<file path="src/rtl/bellek_hakem_if.sv">
// Bus bundle between the two memory requesters, the arbiter and the single-port memory.
// The master side drives the requests and the memory read data; the slave side is the arbiter.
interface bellek_hakem_if #(
   parameter int ADRES_BIT = 32,
   parameter int VERI_BIT  = 32
);
   logic                 istek0;
   logic                 istek1;
   logic [ADRES_BIT-1:0] adres0;
   logic [ADRES_BIT-1:0] adres1;
   logic                 yaz0;
   logic                 yaz1;
   logic [VERI_BIT-1:0]  yaz_veri0;
   logic [VERI_BIT-1:0]  yaz_veri1;
   logic                 kabul0;
   logic                 kabul1;
   logic                 yanit0;
   logic                 yanit1;
   logic [VERI_BIT-1:0]  oku_veri;
   logic [ADRES_BIT-1:0] bellek_adres;
   logic                 bellek_yaz;
   logic [VERI_BIT-1:0]  bellek_yaz_veri;
   logic [VERI_BIT-1:0]  bellek_oku_veri;
   logic                 mesgul;

   modport master (
      output istek0, istek1, adres0, adres1, yaz0, yaz1, yaz_veri0, yaz_veri1,
      output bellek_oku_veri,
      input  kabul0, kabul1, yanit0, yanit1, oku_veri,
      input  bellek_adres, bellek_yaz, bellek_yaz_veri, mesgul
   );

   modport slave (
      input  istek0, istek1, adres0, adres1, yaz0, yaz1, yaz_veri0, yaz_veri1,
      input  bellek_oku_veri,
      output kabul0, kabul1, yanit0, yanit1, oku_veri,
      output bellek_adres, bellek_yaz, bellek_yaz_veri, mesgul
   );
endinterface

</file>
<file path="src/rtl/bellek_hakem.sv">
// Two-requester round-robin arbiter for a single-port memory with a registered read.
// One transaction every three cycles: grant, memory access, response pulse.
module bellek_hakem #(
   parameter int                   ADRES_BIT = 32,
   parameter int                   VERI_BIT  = 32,
   parameter logic [ADRES_BIT-1:0] RST_ADRES = 32'h8000_0000
) (
   input  logic          clk,
   input  logic          rst_n,
   bellek_hakem_if.slave bus
);
   typedef enum logic [1:0] {
      BOS    = 2'd0,
      ERISIM = 2'd1,
      YANIT  = 2'd2
   } durum_t;

   durum_t               r_durum,     w_durum_next;
   logic                 r_oncelik,   w_oncelik_next;
   logic                 r_secilen,   w_secilen_next;
   logic                 r_yaz_islem, w_yaz_islem_next;
   logic [ADRES_BIT-1:0] r_adres,     w_adres_next;
   logic                 r_yaz,       w_yaz_next;
   logic [VERI_BIT-1:0]  r_yaz_veri,  w_yaz_veri_next;
   logic [VERI_BIT-1:0]  r_oku_veri,  w_oku_veri_next;
   logic                 r_kabul0,    w_kabul0_next;
   logic                 r_kabul1,    w_kabul1_next;
   logic                 r_yanit0,    w_yanit0_next;
   logic                 r_yanit1,    w_yanit1_next;
   logic                 w_kazanan;

   // Contention is resolved by the pointer; a lone requester always wins.
   assign w_kazanan = (bus.istek0 && bus.istek1) ? r_oncelik : bus.istek1;

   always_comb begin
      w_durum_next     = r_durum;
      w_oncelik_next   = r_oncelik;
      w_secilen_next   = r_secilen;
      w_yaz_islem_next = r_yaz_islem;
      w_adres_next     = r_adres;
      w_yaz_next       = r_yaz;
      w_yaz_veri_next  = r_yaz_veri;
      w_oku_veri_next  = r_oku_veri;
      w_kabul0_next    = 1'b0;
      w_kabul1_next    = 1'b0;
      w_yanit0_next    = 1'b0;
      w_yanit1_next    = 1'b0;

      case (r_durum)
         BOS: begin
            if (bus.istek0 || bus.istek1) begin
               w_adres_next     = w_kazanan ? bus.adres1    : bus.adres0;
               w_yaz_next       = w_kazanan ? bus.yaz1      : bus.yaz0;
               w_yaz_veri_next  = w_kazanan ? bus.yaz_veri1 : bus.yaz_veri0;
               w_yaz_islem_next = w_kazanan ? bus.yaz1      : bus.yaz0;
               w_kabul0_next    = ~w_kazanan;
               w_kabul1_next    = w_kazanan;
               w_secilen_next   = w_kazanan;
               w_oncelik_next   = ~w_kazanan;
               w_durum_next     = ERISIM;
            end
         end
         ERISIM: begin
            w_yaz_next   = 1'b0;
            w_durum_next = YANIT;
         end
         YANIT: begin
            // Registered memory read: data for the ERISIM address is on the bus now.
            if (!r_yaz_islem) begin
               w_oku_veri_next = bus.bellek_oku_veri;
            end
            w_yanit0_next = ~r_secilen;
            w_yanit1_next = r_secilen;
            w_durum_next  = BOS;
         end
         default: begin
            w_yaz_next   = 1'b0;
            w_durum_next = BOS;
         end
      endcase
   end

   always_ff @(posedge clk or negedge rst_n) begin
      if (!rst_n) begin
         r_durum     <= BOS;
         r_oncelik   <= 1'b0;
         r_secilen   <= 1'b0;
         r_yaz_islem <= 1'b0;
         r_adres     <= RST_ADRES;
         r_yaz       <= 1'b0;
         r_yaz_veri  <= '0;
         r_oku_veri  <= '0;
         r_kabul0    <= 1'b0;
         r_kabul1    <= 1'b0;
         r_yanit0    <= 1'b0;
         r_yanit1    <= 1'b0;
      end else begin
         r_durum     <= w_durum_next;
         r_oncelik   <= w_oncelik_next;
         r_secilen   <= w_secilen_next;
         r_yaz_islem <= w_yaz_islem_next;
         r_adres     <= w_adres_next;
         r_yaz       <= w_yaz_next;
         r_yaz_veri  <= w_yaz_veri_next;
         r_oku_veri  <= w_oku_veri_next;
         r_kabul0    <= w_kabul0_next;
         r_kabul1    <= w_kabul1_next;
         r_yanit0    <= w_yanit0_next;
         r_yanit1    <= w_yanit1_next;
      end
   end

   assign bus.kabul0          = r_kabul0;
   assign bus.kabul1          = r_kabul1;
   assign bus.yanit0          = r_yanit0;
   assign bus.yanit1          = r_yanit1;
   assign bus.oku_veri        = r_oku_veri;
   assign bus.bellek_adres    = r_adres;
   assign bus.bellek_yaz      = r_yaz;
   assign bus.bellek_yaz_veri = r_yaz_veri;
   assign bus.mesgul          = (r_durum != BOS);
endmodule

</file>
<file path="src/flat_wrapper.sv">
// flat-port wrapper written by rule: the top's interface ports become plain ports
module bellek_hakem_flat 
#(
   parameter int                   ADRES_BIT = 32,
   parameter int                   VERI_BIT  = 32,
   parameter logic [ADRES_BIT-1:0] RST_ADRES = 32'h8000_0000
)
  (clk, rst_n, bus_istek0, bus_istek1, bus_adres0, bus_adres1, bus_yaz0, bus_yaz1, bus_yaz_veri0, bus_yaz_veri1, bus_bellek_oku_veri, bus_kabul0, bus_kabul1, bus_yanit0, bus_yanit1, bus_oku_veri, bus_bellek_adres, bus_bellek_yaz, bus_bellek_yaz_veri, bus_mesgul);
  bellek_hakem_if #(.ADRES_BIT(ADRES_BIT), .VERI_BIT(VERI_BIT)) bus_i ();
  input  logic clk;
  input  logic rst_n;
  input wire logic [$bits(bus_i.istek0)-1:0] bus_istek0;
  input wire logic [$bits(bus_i.istek1)-1:0] bus_istek1;
  input wire logic [$bits(bus_i.adres0)-1:0] bus_adres0;
  input wire logic [$bits(bus_i.adres1)-1:0] bus_adres1;
  input wire logic [$bits(bus_i.yaz0)-1:0] bus_yaz0;
  input wire logic [$bits(bus_i.yaz1)-1:0] bus_yaz1;
  input wire logic [$bits(bus_i.yaz_veri0)-1:0] bus_yaz_veri0;
  input wire logic [$bits(bus_i.yaz_veri1)-1:0] bus_yaz_veri1;
  input wire logic [$bits(bus_i.bellek_oku_veri)-1:0] bus_bellek_oku_veri;
  output wire logic [$bits(bus_i.kabul0)-1:0] bus_kabul0;
  output wire logic [$bits(bus_i.kabul1)-1:0] bus_kabul1;
  output wire logic [$bits(bus_i.yanit0)-1:0] bus_yanit0;
  output wire logic [$bits(bus_i.yanit1)-1:0] bus_yanit1;
  output wire logic [$bits(bus_i.oku_veri)-1:0] bus_oku_veri;
  output wire logic [$bits(bus_i.bellek_adres)-1:0] bus_bellek_adres;
  output wire logic [$bits(bus_i.bellek_yaz)-1:0] bus_bellek_yaz;
  output wire logic [$bits(bus_i.bellek_yaz_veri)-1:0] bus_bellek_yaz_veri;
  output wire logic [$bits(bus_i.mesgul)-1:0] bus_mesgul;
  assign bus_i.istek0 = bus_istek0;
  assign bus_i.istek1 = bus_istek1;
  assign bus_i.adres0 = bus_adres0;
  assign bus_i.adres1 = bus_adres1;
  assign bus_i.yaz0 = bus_yaz0;
  assign bus_i.yaz1 = bus_yaz1;
  assign bus_i.yaz_veri0 = bus_yaz_veri0;
  assign bus_i.yaz_veri1 = bus_yaz_veri1;
  assign bus_i.bellek_oku_veri = bus_bellek_oku_veri;
  assign bus_kabul0 = bus_i.kabul0;
  assign bus_kabul1 = bus_i.kabul1;
  assign bus_yanit0 = bus_i.yanit0;
  assign bus_yanit1 = bus_i.yanit1;
  assign bus_oku_veri = bus_i.oku_veri;
  assign bus_bellek_adres = bus_i.bellek_adres;
  assign bus_bellek_yaz = bus_i.bellek_yaz;
  assign bus_bellek_yaz_veri = bus_i.bellek_yaz_veri;
  assign bus_mesgul = bus_i.mesgul;
  bellek_hakem #(.ADRES_BIT(ADRES_BIT), .VERI_BIT(VERI_BIT), .RST_ADRES(RST_ADRES)) u_core (.clk(clk), .rst_n(rst_n), .bus(bus_i));
endmodule
</file>
<file path="config.mk">
export PLATFORM = ihp-sg13g2
export DESIGN_NAME = bellek_hakem_flat
export DESIGN_NICKNAME = d
export VERILOG_FILES = /design/src/rtl/bellek_hakem_if.sv /design/src/rtl/bellek_hakem.sv /design/src/flat_wrapper.sv
export SDC_FILE = /design/constraint.sdc
export NUM_CORES = 1
export LEC_CHECK = 0
export ABC_AREA = 1
export BUFFER_PORTS_ARGS = -buffer_cell sg13g2_buf_2
export CAP_MARGIN = 10
export CELL_PAD_IN_SITES_DETAIL_PLACEMENT = 0
export CELL_PAD_IN_SITES_GLOBAL_PLACEMENT = 2
export CORE_MARGIN = 24
export CORE_UTILIZATION = 25
export DETAILED_ROUTE_END_ITERATION = 10
export PLACE_DENSITY_LB_ADDON = 0.1
export SYNTH_ARGS = -nofsm -noshare
export SYNTH_HDL_FRONTEND = slang
export SYNTH_SLANG_ARGS = --single-unit
export TNS_END_PERCENT = 5
</file>
<file path="constraint.sdc">
create_clock -name clk -period 1 [get_ports clk]
set_clock_uncertainty 0.1 [all_clocks]
set_input_delay 0.15 -clock clk [delete_from_list [all_inputs] [get_ports clk]]
set_output_delay 0.15 -clock clk [all_outputs]
set_load 0.05 [all_outputs]
</file>
==> metrics.md, run 1 <==
| Metric | Value |
|---|---|
| Mean Syn Cell Area | between 15 and 20 sq um |
| CTS sink count | 106 |
| Grt total ovfl | 0 |
| Largest net degree at the start of global routing | 17 |
| Final #Nets | roughly 1200 |
| Die Y-Extent | 242 um |
| CP required | ~1.1 ns |
| Cells after Synth | approximately 530 |
| Max-slew headroom | 93.1% |
| Syn_nets | 692 |
| H-tree depth | 4 |
| Antenna violations before repair | 0 |
| Outcome | finished, violations left |
| Kind of critical path | reg -> reg |
| Fin. Hold Viols | 0 |
| Leak | 1430 nW |
| Dominant cells by area after synthesis | dfrbpq_1, nand3_1, mux2_1 |
| Total GRT Usage | 7.20% |
| Clock transition at the registers of the reported paths | roughly 0.03 ns |
| Overall Power | approximately 24 mW |
| Pins Over Slew Limit | 0 |
| Failing checks | fanout limit, setup timing |
| Startpoint types | register |
| DRT iter0 DRCs | 261 |
| Period minus WS final | 1.02 ns |
| Peak VDD IR | 32.7 mV |
| Final setup fails | 8 |
| TritonCTS clock tree | done |
| Post-DP Area | 12700 sq um |
| Initial core utilization | about a quarter |
| Synth unique cells | 21 |
| Max Root-Sink Buffers | 2 |
| Worst Path Arrival | 1.09 ns |
| Synth area leader | dfrbpq_1 |
| Clk Latency, worst-skew pair | about 0.3 ns |
| DP HPWL | 25400 um |
| Total die area | 58600 sq um |
| Vias per cell | roughly 5.3 |
| PD cells | 1470 nW/um^2 |
| Finished Cell Area | 16300 sq um |
| Worst slew pin tran | 0.173 ns |
| RSZ-0062 raised after global routing | true |
| Total vias in the final route | 5412 |
| # IOs | 268 |
| Final WS setup | -0.0219 ns |
| IO buf count | 267 |
| Antenna diodes | 0 |
| Primary FF master, synth | dfrbpq_1 |
| CTS Root Cell | buf_8 |
| Rows | 50 |
| Share of layout cells above drive strength 1 | approximately two fifths |
| Die Span X | 242 um |
| Most common cell in the synthesized netlist | nand3_1 |
| Global-route wire length before repair | 46700 um |
| # DRC | 0 |
| Max-Cap Viols | 0 |
| Final period utilization | 102% |
| Max frequency | roughly 1000 MHz |
| Synth warnings | 1 |
| Placer Congestion | approximately 0.60 |
| Hold WS | between 0.02 and 0.025 ns |
| Area delta synth->final | 72.9% |
| Post-synth top area share | between 50 and 60% |
| Core Region | ~37000 sq um |
| 1st-pass router iterations | 4 |
| Post-synthesis sequential area ratio | between 50% and 60% |
| Routed len/inst | 31.2 um |
| Most frequent cells after synthesis | nand3_1, dfrbpq_1, nand2_1, nand4_1, inv_1 |
| Endpoint class of the critical path | register |
| Worst Hold Class | in -> reg |
| Synthesis-stage register bit count | 106 |
| Mapped Area | 9420 sq um |
| Post-Route WL | 31800 um |
| Max-fanout violation count | 1 |
| Number of global-route vias before repair | 6192 |
| CTS buffer count | 17 |
| # Taps | 0 |
| Crit Path Max Fanout | 8 |
| Post-route ant nets | 0 |
-- final timing paths --
kind | startpoint | to | slack (ns) | depth (start not counted)
hold reg to reg | u_core.r_secilen | u_core.bus.yanit0 | 0.15 | 1
setup reg to reg | u_core.r_durum[0] | u_core.bus.bellek_adres[25] | -0.02 | 9
hold / removal | bus_yaz_veri1[14] | u_core.bus.bellek_yaz_veri[14] | 0.02 | 5
setup / recovery | u_core.r_durum[0] | u_core.bus.bellek_adres[25] | -0.02 | 9
max in group asynchronous | rst_n | u_core.bus.oku_veri[14] | 0.47 | 3
min in group asynchronous | rst_n | u_core.bus.bellek_adres[8] | 0.04 | 1
-- sequential cells by signal (all words and copies together), names as in the netlist --
name / cells
u_core.bus.bellek_adres: 32
u_core.bus.bellek_yaz_veri: 32
u_core.bus.oku_veri: 32
u_core.r_durum: 2
u_core.bus.bellek_yaz: 1
u_core.bus.kabul0: 1
u_core.bus.kabul1: 1
u_core.bus.yanit0: 1
u_core.bus.yanit1: 1
u_core.r_oncelik: 1
u_core.r_secilen: 1
u_core.r_yaz_islem: 1
-- critical path: stages (launching register included) --
cell	delay, ns
dfrbpq_2	0.19
inv_4	0.03
nand2_2	0.06
nor2_2	0.08
buf_8	0.11
inv_8	0.04
buf_16	0.08
buf_16	0.08
nand2_2	0.03
nand3_1	0.09
-- through the flow --
stage	setup slack, ns	TNS [ns]	utilization [%]	cells
finish	-0.0219	-0.0762	44.4	1019
detailed placement	-0.105	-3.76	34.8	853
CTS	-0.0389	-0.358	43.2	1011
floorplan	-0.0656	-3.18	-	526
global placement	-0.0693	-2.03	34.8	853
global route	-0.0781	-2.49	44.4	1019
-- layout by cell type, fill, tap and decap left out --
cell type | synthesis | layout
buf_16 | 3 | 28
nand3_1 | 130 | 130
nand2_2 | 24 | 26
nor2b_1 | 1 | 1
inv_4 | 3 | 2
buf_1 | 4 | 27
nand2b_1 | 28 | 28
nand3b_1 | 1 | 1
nor2_2 | 2 | 3
buf_8 | 9 | 44
mux2_1 | 32 | 32
o21ai_1 | 3 | 3
buf_4 | 7 | 18
nor3_1 | 2 | 2
dfrbpq_2 | 0 | 2
inv_1 | 33 | 39
nand4_1 | 36 | 36
nand2_1 | 77 | 75
dfrbpq_1 | 106 | 104
inv_2 | 1 | 1
buf_2 | 22 | 283
nor2_1 | 2 | 1
inv_8 | 0 | 1
dlygate4sd3_1 | 0 | 132
-- report_power, final --
part	switching, mW	internal (mW)
registers	0.750	8.64
clock network	1.27	2.41
logic	6.29	4.53
-- cells by family after synthesis --
logic type      after synthesis  synth area share (%)
compound gates                3                 0.289
buf+inv                      82                  9.53
flops                       106                  55.1
mux                          32                  6.16
simple gates                303                  28.9
-- timing repair --
item                                   4_1_cts  5_1_grt
setup endpoints to repair                   88       74
endpoints found under the hold margin       93        1
pin swaps                                   16       43
resized for setup                           23       38
hold buffers                               131        1
setup buffers                                4        8
-- per-layer routing --
layer	global-route usage, %	wire length, um
Metal3	12.1	14900
Metal4	0.104	442
Metal2	17.2	16400
Metal5	0	0
-- area by class of cell --
| type | count | area (sq um) |
|---|---|---|
| Clock inverter | 6 | 32.7 |
| Timing Repair Buffer | 515 | 6740 |
| Sequential cell | 106 | 5200 |
| Clock buffer | 17 | 749 |
| Fill cell | 2199 | 20400 |
| Multi-Input combinational cell | 338 | 3340 |
| Inverter | 37 | 227 |
Note: power is estimated with default switching activity, not from simulation.
==> run 2: changes to the inputs <==
--- a/config.mk
+++ b/config.mk
@@ -17,4 +17,3 @@
 export SYNTH_ARGS = -nofsm -noshare
 export SYNTH_HDL_FRONTEND = slang
 export SYNTH_SLANG_ARGS = --single-unit
-export TNS_END_PERCENT = 5
==> run 2 against run 1 <==
Against the previous run: the flow still finishes with violations (fanout limit, setup timing); combinational power increased by 6%; register-to-register slack hardly changed; first-iteration DRC count up 39%; via count is 0.91% higher; sequential share of layout area is 0.61 points lower; routed wire length rose by 1.9%; fmax is 1.4% lower; design area increased by 2.0%; sequential power up 0.6%; setup slack worse by 0.015 ns; largest cell class unchanged; highest routed layer unchanged.
==> metrics.md, run 2 (synthesis results as in run 1) <==
| Metric | Value |
|---|---|
| Hold WS | 0.0173 ns (-0.00657 ns) |
| Final #Nets | 1191 (+0.85%) |
| Crit Path Max Fanout | 8 (unchanged) |
| CP Cell Sequence | inv_4, nand2_2, nor2_2, buf_8, buf_16, buf_16, nand3_1, nand3_1 |
| Startpoint types | register |
| Worst-case reg-to-reg path depth | 8 (-1) |
| Routed len/inst | 31.2 um (about the same) |
| Global-route wire length before repair | 47100 um (+0.77%) |
| Worst Hold Endpoint | u_core.bus.bellek_yaz |
| RSZ-0062 raised after global routing | true |
| Reg area | 5200 sq um (unchanged) |
| Share of layout cells above drive strength 1 | 41.5% (+1.5 points) |
| Worst slew pin tran | 0.265 ns (+0.0916 ns) |
| Post-Route WL | 32400 um (+1.9%) |
| Vias per cell | 5.26 (-0.94%) |
| Most frequent cells in the layout | buf_2, dlygate4sd3_1, nand3_1 |
| Register share of total power | 38.3% (-1.0 points) |
| CP required | 1.08 ns (+0.02 ns) |
| Max Root-Sink Buffers | 2 (unchanged) |
| Die Y-Extent | 242 um (unchanged) |
| Slowest stage delay, CP | 0.19 ns (about the same) |
| P_sw | 8.59 mW (+3.2%) |
| Multi-input logic area | 3460 sq um (+3.5%) |
| Rows | 50 (unchanged) |
| Area delta synth->final | 76.2% |
| Fin. Hold Viols | 0 (unchanged) |
| Part of the power in combinational logic | 46.0% (+0.7 points) |
| Worst Path Buf+Inv | 4 (-1) |
| Core Region | 36700 sq um (unchanged) |
| # Taps | 0 (unchanged) |
| Total GRT Usage | 7.28% (+0.077 points) |
| FF-to-FF End | u_core.bus.bellek_adres[17] |
| Overall Power | 24.7 mW (+3.2%) |
| Max frequency | 965 MHz (-1.4%) |
| Final WS setup | -0.0367 ns (-0.0148 ns) |
| Worst Path Arrival | 1.12 ns (+0.03 ns) |
| Leak | 1410 nW (-1.3%) |
| Period minus WS final | 1.04 ns (+0.0148 ns) |
| Total die area | 58600 sq um (unchanged) |
| Initial core utilization | 25.7% (unchanged) |
| Crit path max-delay family | simple AND/OR/NAND/NOR gates |
| R2r setup slk | -0.04 ns (about the same) |
| Final period utilization | 104% (+1.5 points) |
| Sw Share | 34.8% (about the same) |
| # DRC | 0 (unchanged) |
| Min-delay src | bus_yaz0 |
| CTS Root Cell | buf_8 |
| Die Span X | 242 um (unchanged) |
| DRT iter0 DRCs | 362 (+39%) |
| Worst hold stages | 4 (-1) |
| Endpoint class of the critical path | register |
| Worst r2r src | u_core.r_durum[1] |
| H-tree depth | 4 (unchanged) |
| Placer Congestion | 0.593 (-0.72%) |
| IO buf count | 267 (unchanged) |
| TritonCTS clock tree | done |
| Clk Latency, worst-skew pair | 0.31 ns (about the same) |
| Max-slew headroom | 89.5% (-3.7 points) |
| Outcome | finished, violations left |
| CTS sink count | 106 (unchanged) |
| # IOs | 268 (unchanged) |
| Internal power | 16.1 mW (+3.1%) |
| Final Non-Filler Cells | 1038 (+1.9%) |
| Clock transition at the registers of the reported paths | 0.03 ns (about the same) |
| CTS buffer count | 17 (unchanged) |
| Kind of critical path | reg -> reg |
| Total vias in the final route | 5461 (+0.91%) |
| Pins Over Slew Limit | 0 (unchanged) |
| Final setup fails | 28 (+20) |
| Post-route ant nets | 0 (unchanged) |
| Max-fanout violation count | 1 (unchanged) |
| Worst Hold Class | in -> reg |
| Clock network power share | 15.6% (+0.2 points) |
| PD cells | 1490 nW/um^2 (+1.2%) |
| 1st-pass router iterations | 4 (unchanged) |
| Largest net degree at the start of global routing | 17 (unchanged) |
| Failing checks | fanout limit, setup timing |
| Most common cell after layout, fill and taps aside | buf_2 |
| DP HPWL | 25600 um (+0.96%) |
| Slowest CP cell | dfrbpq_2 |
| Peak VDD IR | 29.6 mV (-9.3%) |
| Max-Cap Viols | 0 (unchanged) |
| Antenna violations before repair | 0 (unchanged) |
| Grt total ovfl | 0 (unchanged) |
| DP Cell Count | 861 (+0.94%) |
| # fillers | 2209 (+0.45%) |
| Antenna diodes | 0 (unchanged) |
| Number of global-route vias before repair | 6245 (+0.86%) |
[run 2: cell types whose count changed in the layout (fill, tap and decap cells not counted), sizes merged]
cell / previous run / this run
buf: 400 / 416
dlygate4sd3: 132 / 135
[run 2: final cells by class]
| type | instances | share of cell area, % |
|---|---|---|
| repair buffers | 525 | 41.3 |
| flip-flops and latches | 106 | 31.3 |
| multi-input cells | 338 | 20.8 |
| clock buffers | 26 | 4.91 |
| inverters | 37 | 1.46 |
| clock inverters | 6 | 0.197 |
[run 2: how the worst max path moves through the flow]
stage / startpoint / end / slack [ns] / cells after the start
after global placement: u_core.r_durum[0] / u_core.bus.bellek_adres[2] / -0.05 / 6
after CTS: u_core.r_durum[0] / bus_mesgul / -0.06 / 4
after floorplan: u_core.r_durum[0] / u_core.bus.bellek_adres[13] / -0.07 / 9
after detailed placement: rst_n / u_core.bus.bellek_adres[3] / -0.10 / 4
final: u_core.r_durum[1] / u_core.bus.bellek_adres[17] / -0.04 / 8
after global routing: u_core.r_durum[1] / u_core.bus.bellek_adres[17] / -0.13 / 8
[run 2: layer usage]
| metal | GRT usage (%) | vias to the layer above | wire length (um) |
|---|---|---|---|
| Metal1 | - | 2866 | - |
| Metal2 | 16.9 | 2536 | 16500 |
| Metal3 | 12.5 | 59 | 15400 |
| Metal4 | 0.156 | 0 | 419 |
| Metal5 | 0 | - | 0 |
[run 2: tightest hold or removal path: stages]
cell	delay [ns]
buf_2	0.06
nand2b_1	0.07
nand3_1	0.06
nand2_1	0.05
[run 2: repair_timing]
item,4_1_cts,5_1_grt
setup buffers,6,5
endpoints found under the setup margin,90,103
hold buffers,133,2
resized for setup,24,48
endpoints found under the hold margin,93,2
pin swaps,10,53
[run 2: per-stage QoR]
stage | util (%) | worst slack, ns | cell area [sq um] | TNS (ns)
2_1_floorplan | - | -0.0656 | 9490 | -3.08
3_5_place_dp | 35.3 | -0.103 | 12900 | -2.75
5_1_grt | 45.3 | -0.128 | 16600 | -7.01
6_report | 45.3 | -0.0367 | 16600 | -0.280
4_1_cts | 44.2 | -0.0552 | 16200 | -1.01
3_3_place_gp | 35.3 | -0.0451 | 12900 | -1.47
[run 2: power groups by stage]
stage	combinational, mW	clock (mW)	sequential [mW]
floorplan	3.22	0	12.5
global placement	10.2	0	9.43
detailed placement	10.2	0	9.47
CTS	11.0	3.95	9.44
global route	12.1	4.13	9.64
finish	11.4	3.85	9.45
==> run 3: changes to the inputs <==
--- a/config.mk
+++ b/config.mk
@@ -13,6 +13,7 @@
 export CORE_MARGIN = 24
 export CORE_UTILIZATION = 25
 export DETAILED_ROUTE_END_ITERATION = 10
+export GPL_ROUTABILITY_DRIVEN = 0
 export PLACE_DENSITY_LB_ADDON = 0.1
 export SYNTH_ARGS = -nofsm -noshare
 export SYNTH_HDL_FRONTEND = slang
==> constraint.sdc (replaced) <==
create_clock -name clk -period 1.2 [get_ports clk]
set_clock_uncertainty 0.1 [all_clocks]
set_input_delay 0.18 -clock clk [delete_from_list [all_inputs] [get_ports clk]]
set_output_delay 0.18 -clock clk [all_outputs]
set_load 0.05 [all_outputs]
==> run 3 against run 2 <==
Against the previous run: the flow finishes with violations (fanout limit); first-iteration DRC count shrank 17%; non-clock buffer count shrank 53; critical path depth decreased by 3; fmax down 8.5%; global-route usage decreased by 0.24 points; sequential share of layout area grew 3.8 points; sequential power shrank 17%; design area decreased by 11%; highest routed layer unchanged.
==> metrics.md, run 3 (synthesis results as in run 1) <==
| Metric | Value |
|---|---|
| # Taps | 0 (unchanged) |
| Most common cell after layout, fill and taps aside | buf_2 |
| Antenna diodes | 0 (unchanged) |
| Post-Route WL | 31100 um (-3.9%) |
| Pins Over Slew Limit | 0 (unchanged) |
| Final period utilization | 94.4% (-9.3 points) |
| Max-fanout violation count | 1 (unchanged) |
| Max frequency | 883 MHz (-8.5%) |
| PD cells | 1280 nW/um^2 (-14%) |
| Endpoint class of the critical path | register |
| Kind of critical path | reg -> reg |
| Outcome | finished, violations left |
| 1st-pass router iterations | 4 (unchanged) |
| # DRC | 0 (unchanged) |
| Global-route wire length before repair | 45300 um (-3.9%) |
| # IOs | 268 (unchanged) |
| Overall Power | 18.9 mW (-23%) |
| Share of layout cells above drive strength 1 | 37.3% (-4.2 points) |
| Failing checks | fanout limit |
| Clk Latency, worst-skew pair | 0.30 ns (about the same) |
| Period minus WS final | 1.13 ns (+0.0960 ns) |
| CTS sink count | 106 (unchanged) |
| CTS Root Cell | buf_8 |
| Post-route ant nets | 0 (unchanged) |
| Initial core utilization | 25.7% (unchanged) |
| Total die area | 58600 sq um (unchanged) |
| IO buf count | 267 (unchanged) |
| Antenna violations before repair | 0 (unchanged) |
| TritonCTS clock tree | done |
| Core Region | 36700 sq um (unchanged) |
| Max-slew headroom | 91.5% (+2.0 points) |
| Peak VDD IR | 15.0 mV (-49%) |
| CTS buffer count | 17 (unchanged) |
| Clock transition at the registers of the reported paths | 0.03 ns (about the same) |
| Leak | 1490 nW (+5.1%) |
| Hold WS | 0.0166 ns (-0.000706 ns) |
| Final #Nets | 1138 (-4.5%) |
| Total vias in the final route | 5157 (-5.6%) |
| Total GRT Usage | 7.04% (-0.24 points) |
| Die Span X | 242 um (unchanged) |
| Final design utilization | 40.3% (-5.0 points) |
| Vias per cell | 5.28 (+0.43%) |
| Fin. Hold Viols | 0 (unchanged) |
| Max-Cap Viols | 0 (unchanged) |
| DP HPWL | 25600 um (-0.25%) |
| Setup WS pre-CTS | 0.0440 ns (+0.147 ns) |
| Area delta synth->final | 57.0% |
| Routed len/inst | 31.8 um (+2.2%) |
| Rows | 50 (unchanged) |
| Worst Hold Class | in -> reg |
| Worst slew pin tran | 0.214 ns (-0.0509 ns) |
| H-tree depth | 4 (unchanged) |
| CP required | 1.28 ns (+0.20 ns) |
| Number of global-route vias before repair | 5956 (-4.6%) |
| Startpoint types | register |
| Final WS setup | 0.0673 ns (+0.104 ns) |
| Most frequent cells in the layout | buf_2, nand3_1, dfrbpq_1 |
| Largest net degree at the start of global routing | 17 (unchanged) |
| Crit Path Max Fanout | 8 (unchanged) |
| Max Root-Sink Buffers | 2 (unchanged) |
| Final setup fails | 0 (-100%) |
| Die Y-Extent | 242 um (unchanged) |
| DRT iter0 DRCs | 302 (-17%) |
| Grt total ovfl | 0 (unchanged) |
| Worst Path Arrival | 1.21 ns (+0.09 ns) |
## run 3: report_power, final
group / switching [mW] / internal (mW) / total [mW]
clock: 1.06 / 2.01 / 3.08
combinational: 5.08 / 2.92 / 8.00
sequential: 0.640 / 7.20 / 7.84
## run 3: worst max-delay path: stages (launching register included)
cell	delay, ns
dfrbpq_1	0.25
inv_4	0.05
nand3b_1	0.05
buf_4	0.13
buf_1	0.21
mux2_1	0.22
## run 3: final cells by class
cell class	instances	area (sq um)
clock inverters	6	32.7
flip-flops and latches	106	5190
repair buffers	472	5260
inverters	37	220
multi-input cells	338	3330
fillers	2302	21900
clock buffers	17	749
## run 3: path summary, 6_finish.rpt
kind	slack [ns]	endpoint	startpoint	depth (start not counted)
worst min-delay path	0.02	u_core.bus.bellek_adres[5]	bus_adres1[5]	3
worst max-delay path	0.07	u_core.bus.oku_veri[30]	u_core.r_durum[0]	5
min in group asynchronous	0.05	u_core.bus.bellek_adres[7]	rst_n	1
worst min register to register	0.15	u_core.bus.yanit0	u_core.r_secilen	1
max in group asynchronous	0.61	u_core.bus.bellek_adres[6]	rst_n	3
worst max register to register	0.07	u_core.bus.oku_veri[30]	u_core.r_durum[0]	5
## run 3: timing repair
item                       in CTS  in global routing
hold buffers                  103                  1
gates resized for setup         0                  1
setup buffers                   0                  1
hold endpoints to repair       69                  1
setup endpoints to repair       0                 29
## run 3: per-layer routing
metal	up-vias	global-route usage, %	wire, um
Metal2	2364	17.0	16500
Metal3	39	11.7	14300
Metal4	0	0.0446	284
Metal1	2754	-	-
Metal5	-	0	0
## run 3: per-stage QoR
step                      TNS [ns]  instance area (sq um)  std cells
after floorplan                  0                   9420        526
after global placement           0                  12300        848
after detailed placement         0                  12300        848
after CTS                        0                  14700        974
after global routing      -0.00140                  14800        976
final                            0                  14800        976
